File: config.mk
export PLATFORM = ihp-sg13g2
export DESIGN_NAME = fetch_unit
export DESIGN_NICKNAME = d
export VERILOG_FILES = /design/src/rtl/fetch_unit.sv
export SDC_FILE = /design/constraint.sdc
export NUM_CORES = 1
export LEC_CHECK = 0
export BUFFER_PORTS_ARGS = -buffer_cell sg13g2_buf_2
export CAP_MARGIN = 10
export CORE_MARGIN = 35
export CORE_UTILIZATION = 30
export CTS_CLUSTER_SIZE = 7
export DETAILED_ROUTE_END_ITERATION = 7
export PLACE_DENSITY = 0.54
export REMOVE_ABC_BUFFERS = 1
export SYNTH_ARGS = -nofsm -noshare
export SYNTH_HDL_FRONTEND = slang
export SYNTH_SLANG_ARGS = --single-unit
File: constraint.sdc
create_clock -name clk -period 2 [get_ports clk]
set_input_delay 0.1 -clock clk [delete_from_list [all_inputs] [get_ports clk]]
set_output_delay 0.1 -clock clk [all_outputs]
set_load 0.1 [all_outputs]
File: src/rtl/fetch_unit.sv
// Instruction fetch sequencer: drives the PC onto the address bus, runs a req/ack
// memory read and holds the fetched word in a valid/ready instruction register.
module fetch_unit #(
    parameter int unsigned ADDR_SIZE = 32,
    parameter int unsigned DATA_SIZE = 32
) (
    input  logic                 clk,
    input  logic                 rst,
    input  logic                 fetch_en,
    input  logic                 flush,
    output logic                 pc_oe,
    output logic                 pc_inc,
    input  logic [ADDR_SIZE-1:0] addr_bus,
    output logic [ADDR_SIZE-1:0] mem_addr,
    output logic                 mem_rd,
    input  logic                 mem_ack,
    input  logic [DATA_SIZE-1:0] mem_data,
    output logic [DATA_SIZE-1:0] ir,
    output logic [ADDR_SIZE-1:0] ir_addr,
    output logic                 ir_valid,
    input  logic                 ir_ready,
    output logic                 busy
);

    typedef enum logic [2:0] {
        IDLE  = 3'd0,
        ADDR  = 3'd1,
        MEM   = 3'd2,
        DRAIN = 3'd3,
        HOLD  = 3'd4
    } state_e;

    state_e                 state_q, state_d;
    logic [ADDR_SIZE-1:0]   mem_addr_q, mem_addr_d;
    logic [ADDR_SIZE-1:0]   ir_addr_q, ir_addr_d;
    logic [DATA_SIZE-1:0]   ir_q, ir_d;
    logic                   ir_valid_q, ir_valid_d;

    // State and datapath registers
    always_ff @(posedge clk or posedge rst) begin
        if (rst) begin
            state_q    <= IDLE;
            mem_addr_q <= '0;
            ir_addr_q  <= '0;
            ir_q       <= '0;
            ir_valid_q <= 1'b0;
        end else begin
            state_q    <= state_d;
            mem_addr_q <= mem_addr_d;
            ir_addr_q  <= ir_addr_d;
            ir_q       <= ir_d;
            ir_valid_q <= ir_valid_d;
        end
    end

    // Next-state and strobe decode; strobes depend on state only (flush gates pc_inc)
    always_comb begin
        state_d    = state_q;
        mem_addr_d = mem_addr_q;
        ir_addr_d  = ir_addr_q;
        ir_d       = ir_q;
        ir_valid_d = ir_valid_q;
        pc_oe      = 1'b0;
        pc_inc     = 1'b0;
        mem_rd     = 1'b0;

        case (state_q)
            IDLE: begin
                if (fetch_en && !flush) state_d = ADDR;
            end
            ADDR: begin
                pc_oe  = 1'b1;
                pc_inc = !flush;
                if (flush) begin
                    state_d = IDLE;
                end else begin
                    mem_addr_d = addr_bus;
                    state_d    = MEM;
                end
            end
            MEM: begin
                mem_rd = 1'b1;
                if (mem_ack) begin
                    if (!flush) begin
                        ir_d       = mem_data;
                        ir_addr_d  = mem_addr_q;
                        ir_valid_d = 1'b1;
                        state_d    = HOLD;
                    end else begin
                        state_d = IDLE;
                    end
                end else if (flush) begin
                    // A request is never withdrawn; wait out the ack and drop the data
                    state_d = DRAIN;
                end
            end
            DRAIN: begin
                mem_rd = 1'b1;
                if (mem_ack) state_d = IDLE;
            end
            HOLD: begin
                if (flush) begin
                    ir_valid_d = 1'b0;
                    state_d    = IDLE;
                end else if (ir_ready) begin
                    ir_valid_d = 1'b0;
                    state_d    = fetch_en ? ADDR : IDLE;
                end
            end
            default: begin
                state_d = IDLE;
            end
        endcase
    end

    assign busy     = (state_q != IDLE);
    assign mem_addr = mem_addr_q;
    assign ir       = ir_q;
    assign ir_addr  = ir_addr_q;
    assign ir_valid = ir_valid_q;

endmodule

==> flow_summary.toml, run 1 <==
[setup_path]
cp.arrival_ns = 1.38
cpPeakStageDelay_ns = 0.31
critPathMaxFanout = 7
endpoint_kind = "output port"
path_class = "register to output port"
critPathSlowestCell = "nand2_1"
crit_path_cell_trace = "nor2_1 > nand2_1 > buf_4 > inv_1 > buf_2"
critPathRequiredTime_ns = 1.90
start_kind = "register"

[routing]
drc_errors = 0
ant_nets = 0
vias_per_cell = 5.21
finalWirelength_mm = 18.9
drtPass1Iterations = 4
routedWlPerCell_microns = 36.4
drtIter0Drc = 120
via_count = 2706

[synth]
synth_top_area_share_pct = 69.6
ys.warnings.count = 1
postSynthCellCount = 234
synth_most_common_cell = "dfrbpq_1"
yosys.area.top_type = "dfrbpq_1"
syn_area_per_cell_sq_um = 30.1
ys_seq_elements = 100
yosysSeqAreaShare_pct = 69.6
synthTopCellsByCount = "dfrbpq_1 (100), mux2_1 (96), inv_1 (5), nor2_1 (5), nor2b_1 (5)"
ys_types = 17
synth_ff_type = "dfrbpq_1"
synth.area.top_cells = "dfrbpq_1 (70%), mux2_1 (25%), buf_8 (1.3%)"
syn-cell-area_sq_um = 7040

[pwr]
p_sw_uw = 4720
internal-power_uw = 6270
irDropWorstVdd_mv = 9.49
power_frac_seq_pct = 39.4
power_leakage_uw = 0.844
power_frac_comb_pct = 44.2
clkPwrFrac_pct = 16.5
powerDensity_nw_per_um2 = 1040
switching_share_pct = 42.9

[finish]
drive_above_1_share_pct = 38.5
area_growth_syn_to_layout_pct = 49.8
final_area_sq_um = 10500
final_cells = 519
final_util_pct = 46.8
insertedDiodeCount = 0
fin_nets = 579

[global_routing]
grt_pass1_wl_mm = 26.0
antenna_found_initial = 0
grt-ovfl-total = 0
grt_pass1_vias = 3132
gr-usage-all-layers_pct = 5.02
grt_max_degree = 17

[outcome]
status = "finished, violations left"
violations = "max-fanout violations"

[sta]
worst_pin_slew_ns = 0.314
timing.final.crit_share_pct = 74.0
period_needed_ns = 1.48
drv_fanout = 1
finalHoldViolations = 0
setup_violations = 0
fmax_ghz = 0.675
clock_skew_ns = 0.00633
slew_headroom_pct = 87.5
rsz0062_at_grt = "false"
slew_violations = 0

[floorplan]
dieHeight_microns = 223
die_w_microns = 223
start_util_pct = 31.3
boundaryPins = 171
taps = 0
rows = 39
core_sq_um = 22500
die-area_sq_um = 49800

[placed_design]
place.port_buffers = 170
dp.cells = 427
place_congestion = 0.574
dpl.hpwl_mm = 15.2
dpl_cell_area_sq_um = 8700

[clock_network]
clk_latency_ns = 0.30
clockBufferDepth = 2
cts_tree = "done"
clockRootBuffer = "buf_8"
clkTransAtPathRegs_ns = 0.03
numCtsBuffers = 17
cts.sinks = 100
cts_resized = 0
cts.htree.levels = 4

[min_path]
hold_class = "input port to register"

[job]
drv_cap = 0
power groups by stage:
stage	Combinational, uW	Sequential, uW	Clock (uW)
after global routing	5030	4420	1930
after CTS	4910	4350	1860
final	4850	4320	1810
after global placement	4830	4350	0
after floorplan	709	7410	0
after detailed placement	4840	4360	0
sequential cells by signal, indices dropped and copies added, names as in the netlist:
register	count
state_q	3
ir_valid	1
mem_addr	32
ir_addr	32
ir	32
cells in the final DEF (no fill, tap or decap):
master	count
buf_2	179
a22oi_1	3
nor2_2	1
buf_4	3
nand3_1	1
and3_1	1
o21ai_1	2
and2_1	1
dlygate4sd3_1	63
buf_8	1
a21oi_1	2
nand2b_1	1
nand2_1	1
nor2_1	5
buf_16	16
mux2_1	96
nor2b_1	5
buf_1	21
inv_1	17
dfrbpq_1	100
worst paths after layout:
kind / slack (ns) / depth (start not counted) / to / from
setup reg to reg: 0.77 / 5 / mem_addr[3] / state_q[2]
setup / recovery: 0.52 / 5 / pc_inc / state_q[2]
min in group asynchronous: 0.11 / 2 / mem_addr[22] / rst
max in group asynchronous: 1.19 / 5 / ir_valid / rst
hold reg to reg: 0.29 / 2 / ir_valid / ir_valid
hold / removal: 0.02 / 2 / mem_addr[30] / addr_bus[30]
area by class of cell:
cell class,count,area (sq um)
clock buffer,17,749
clock inverter,12,65.3
fill,1268,12000
inverter,5,27.2
multi-input combinational,119,1950
sequential,100,4900
timing repair buffer,266,2850
cells by family after synthesis:
kind of cell / after synthesis / synth area share, %
simple gates: 16 / 1.99
buf+inv: 15 / 2.66
mux: 96 / 24.8
compound gates: 7 / 0.978
flops: 100 / 69.6
metrics by stage:
stage               hold WS (ns)  worst slack, ns  total power [uW]  TNS (ns)
detailed placement         0.288            0.730              9200         0
finish                    0.0151            0.519             11000         0
global placement           0.280            0.756              9180         0
floorplan                  0.228            -1.31              8120    -88.13
global route             0.00366            0.351             11400         0
CTS                    0.0000766            0.441             11100         0
worst max-delay path: cells and delay by family (launching register included):
family,cells,cell delay [ns]
flops,1,0.22
buf+inv,3,0.44
simple gates,2,0.44
layer usage:
metal	wire length (microns)	vias up	track usage, %
Metal1	-	1471	-
Metal2	9840	1221	11.6
Metal3	9000	14	8.75
Metal4	48	0	0
Metal5	0	-	0
timing repair:
item                                    4_1_cts  5_1_grt
hold endpoints to repair                     62        1
endpoints found under the setup margin        0        0
hold buffers                                 62        1
setup buffers                                 0        0
Power figures use the tool's default switching activity.
==> run 2: changes to the inputs <==
- PLACE_DENSITY: 0.54 -> 0.52
- clock period: 2 -> 1.4 ns (I/O delays scaled with it)
==> run 2 against run 1 <==
The run still ends with max-fanout violations unresolved. Critical path depth is the same. Largest cell class unchanged. Sequential power up 43%. Clock-buffer cell count is the same. Die area unchanged. Global-route usage hardly changed. Utilization increased by 0.27 points. Worst hold slack improved by 0.012 ns. Final area grew 0.59%. Clock power rose by 43%. Register-to-register slack got worse by 0.53 ns. Setup slack got worse by 0.32 ns. Wire length grew 0.82%.
==> flow_summary.toml, run 2 (synthesis gave the netlist of run 1 again) <==
[outcome]
status = "finished, violations left"
violations = "max-fanout violations"

[sta]
rsz0062_at_grt = "false"
finalHoldViolations = 0
hold_ws_ns = 0.0275
fmax_ghz = 0.836
drv_fanout = 1
timing.final.crit_share_pct = 85.4
setup_slack_ns = 0.204
worst_pin_slew_ns = 0.244
tns_ns = 0
setup_violations = 0
period_needed_ns = 1.20
slew_headroom_pct = 90.3
slew_violations = 0
clock_skew_ns = 0.00203

[setup_path]
start_kind = "register"
path_class = "register to output port"
r2r_slack_ns = 0.24
r2r_cells = 6
r2r_end = "ir[4]"
cp.arrival_ns = 1.13
critPathRequiredTime_ns = 1.33
cp-startpoint = "state_q[2]"
r2r-start = "state_q[1]"
endpoint_kind = "output port"
cp.buffers_inverters = 3
cpPeakStageDelay_ns = 0.22
critPathMaxFanout = 7
critPathSlowestCell = "dfrbpq_1"
critPathTopFamily = "buffers and inverters"
crit_path_cell_trace = "nor2_1 > nand2_1 > buf_4 > inv_1 > buf_2"

[min_path]
min-delay-start = "flush"
hold_depth = 3
hold_class = "input port to register"
whs_endpoint = "state_q[2]"

[finish]
final_area_sq_um = 10600
final_common_cell = "buf_2"
drive_above_1_share_pct = 37.9
insertedDiodeCount = 0
final_cells = 523
fin_nets = 583
final_cell_mix = "buf_2 (177), dfrbpq_1 (100), mux2_1 (96)"
area_growth_syn_to_layout_pct = 50.7

[clock_network]
cts.sinks = 100
clockBufferDepth = 2
cts_setup_buffers = 0
clkTransAtPathRegs_ns = 0.03
numCtsBuffers = 17
clk_latency_ns = 0.30
cts_tree = "done"
cts.htree.levels = 4
clockRootBuffer = "buf_8"
holdBufCountCts = 66
cts_resized = 0

[placed_design]
place.port_buffers = 170
place_congestion = 0.569
dpl.hpwl_mm = 15.1
dpl_cell_area_sq_um = 8710
pre_cts_ws_ns = 0.221
dp.cells = 428

[floorplan]
boundaryPins = 171
die_w_microns = 223
dieHeight_microns = 223
taps = 0
core_sq_um = 22500
die-area_sq_um = 49800
start_util_pct = 31.3
rows = 39

[routing]
metal2Wirelength_mm = 10.0
via_count = 2798
drc_errors = 0
ant_nets = 0
wl_metal4_microns = 53
finalWirelength_mm = 19.0
vias_per_cell = 5.35
drtPass1Iterations = 4
drtIter0Drc = 62
routedWlPerCell_microns = 36.4
wl_metal3_mm = 8.99

[pwr]
powerDensity_nw_per_um2 = 1480
irDropWorstVdd_mv = 11.8
power_leakage_uw = 0.844

[global_routing]
grt_pass1_wl_mm = 26.2
gr-max-usage-layer = "Metal2"
use_metal3_pct = 8.79
grt_max_degree = 17
use_metal2_pct = 11.7
grt_pass1_vias = 3196
gr-usage-all-layers_pct = 5.06
grt_use_metal4_pct = 0
antenna_found_initial = 0
grt-ovfl-total = 0

[job]
drv_cap = 0
-- run 2: cell types whose count changed in the layout (fill, tap and decap cells not counted) --
cell and delta:
buf_1 +3, dlygate4sd3_1 +3, buf_8 +1, buf_2 -2, buf_4 -1
-- run 2: tightest hold or removal path: cells and delay by family --
| family | cells | cell delay [ns] |
|---|---|---|
| AND/OR/NAND/NOR | 2 | 0.15 |
| buffers and inverters | 1 | 0.07 |
-- run 2: worst max path at each step --
stage	cells after the start	slack, ns	to
detailed placement	6	0.22	ir[4]
CTS	5	0.19	pc_inc
floorplan	4	-1.91	ir[0]
global placement	6	0.27	ir[25]
finish	5	0.20	pc_inc
global route	5	0.10	pc_inc
-- run 2: routing by layer --
layer	part of all wire, %	vias up
Metal1	-	1474
Metal2	53	1304
Metal3	47	20
Metal4	0.28	0
Metal5	0	-
-- run 2: power by group --
group | total [uW] | switching, uW | internal [uW]
clock network | 2580 | 848 | 1740
registers | 6180 | 500 | 5680
logic | 6950 | 5410 | 1550
-- run 2: through the flow --
step                      power (uW)  utilization, %
after CTS                      15900            47.1
after global placement         13100            38.7
after floorplan                11600               -
after global routing           16200            47.1
final                          15700            47.1
after detailed placement       13100            38.7
-- run 2: cell type report --
class,instances,area (sq um)
inverters,5,27.2
clock buffers,17,749
multi-input cells,119,1950
repair buffers,270,2910
fillers,1253,11900
clock inverters,12,65.3
flip-flops and latches,100,4900
==> run 3: changes to the inputs <==
- PLACE_DENSITY: 0.52 -> unset
==> run 3 against run 2 <==
The flow still finishes with violations (max-fanout violations). Critical endpoint is now ir[22]. Worst hold slack improved by 0.020 ns. Combinational power barely moved. Via count up 2.1%. Critical path depth is the same. Global-route usage is 0.17 points higher.
==> flow_summary.toml, run 3 (synthesis gave the netlist of run 1 again) <==
[finish]
n_fill_cell = 1226
fin_nets = 592
final_cell_mix = "buf_2 (175), dfrbpq_1 (100), mux2_1 (96)"
final_area_sq_um = 10700
drive_above_1_share_pct = 37.0
final_cells = 532
final_common_cell = "buf_2"
area_growth_syn_to_layout_pct = 51.5
insertedDiodeCount = 0

[sta]
drv_fanout = 1
fmax_ghz = 0.799
setup_violations = 0
period_needed_ns = 1.25
rsz0062_at_grt = "false"
finalHoldViolations = 0
hold_ws_ns = 0.0471
clock_skew_ns = 0.0153
tns_ns = 0
slew_violations = 0
timing.final.crit_share_pct = 89.4
slew_headroom_pct = 90.5
worst_pin_slew_ns = 0.238

[floorplan]
taps = 0
start_util_pct = 31.3
die-area_sq_um = 49800
dieHeight_microns = 223
core_sq_um = 22500
die_w_microns = 223
boundaryPins = 171
rows = 39

[placed_design]
dp.cells = 436
place.port_buffers = 170
dpl.hpwl_mm = 15.2
place_congestion = 0.589
dpl_cell_area_sq_um = 8750

[setup_path]
cp.arrival_ns = 1.42
cpPeakStageDelay_ns = 0.21
critPathTopFamily = "buffers and inverters"
endpoint_kind = "register"
crit_top_cell = "buf_1"
critPathMaxFanout = 8
path_class = "register to register"
start_kind = "register"
critPathSlowestCell = "dfrbpq_1"
cp.buffers_inverters = 2
critPathRequiredTime_ns = 1.57
crit_path_cell_trace = "nor2_1 > nand3_1 > buf_1 > buf_1 > mux2_1"

[global_routing]
grt_pass1_vias = 3270
antenna_found_initial = 0
gr-usage-all-layers_pct = 5.23
grt-ovfl-total = 0
grt_max_degree = 17
grt_pass1_wl_mm = 27.3

[clock_network]
cts.htree.levels = 4
clkTransAtPathRegs_ns = 0.03
numCtsBuffers = 17
clockRootBuffer = "buf_8"
clockBufferDepth = 2
cts.sinks = 100
clk_latency_ns = 0.30
cts_tree = "done"

[pwr]
power_leakage_uw = 0.845
irDropWorstVdd_mv = 11.2
p_total_uw = 15700
powerDensity_nw_per_um2 = 1480

[routing]
wl_metal4_microns = 68
drc_errors = 0
routedWlPerCell_microns = 37.0
metal2Wirelength_mm = 10.4
finalWirelength_mm = 19.7
vias_per_cell = 5.37
wl_metal3_mm = 9.21
ant_nets = 0
via_count = 2856
drtPass1Iterations = 4
drtIter0Drc = 87

[min_path]
hold_class = "input port to register"

[outcome]
violations = "max-fanout violations"
status = "finished, violations left"

[job]
drv_cap = 0
run 3: final cells by class:
cell class,count,area [sq um],share of cell area (%)
Multi-Input combinational cell,119,1950,18.3
Clock inverter,12,65.3,0.613
Inverter,5,27.2,0.255
Clock buffer,17,749,7.03
Timing Repair Buffer,279,2960,27.8
Sequential cell,100,4900,46.0
run 3: through the flow:
| stage | setup slack [ns] | utilization [%] |
|---|---|---|
| floorplan | -1.91 | - |
| global placement | 0.251 | 38.9 |
| detailed placement | 0.140 | 38.9 |
| CTS | 0.0422 | 47.3 |
| global route | 0.00212 | 47.4 |
| finish | 0.149 | 47.4 |
run 3: per-layer routing:
layer | vias to the layer above | share of wire (%) | global-route usage [%]
Metal2 | 1340 | 53 | 12.3
Metal3 | 17 | 47 | 8.90
Metal5 | - | 0 | 0
Metal4 | 0 | 0.35 | 0
Metal1 | 1499 | - | -
run 3: timing repair:
action                                  in CTS  in global routing
hold buffers                                66                  0
gates resized for setup                      1                  1
endpoints found under the setup margin       1                  1
endpoints found under the hold margin       66                  0
setup buffers                                0                  1
run 3: report_power, final:
part	switching, uW	internal (uW)
sequential	511	5680
clock	843	1740
combinational	5410	1550
run 3: worst reg2reg max path, stage by stage (launching register included):
cell,delay (ns)
dfrbpq_1,0.21
nor2_1,0.16
nand3_1,0.16
buf_1,0.21
buf_1,0.21
mux2_1,0.17
run 3: path summary, 6_finish.rpt:
path | start | end | slack (ns) | depth (start not counted)
setup / recovery | state_q[0] | ir[22] | 0.15 | 5
hold / removal | flush | state_q[0] | 0.05 | 3
setup reg to reg | state_q[0] | ir[22] | 0.15 | 5
hold reg to reg | ir_valid | ir_valid | 0.30 | 2
max in group asynchronous | rst | ir[3] | 0.91 | 4
min in group asynchronous | rst | mem_addr[24] | 0.13 | 3
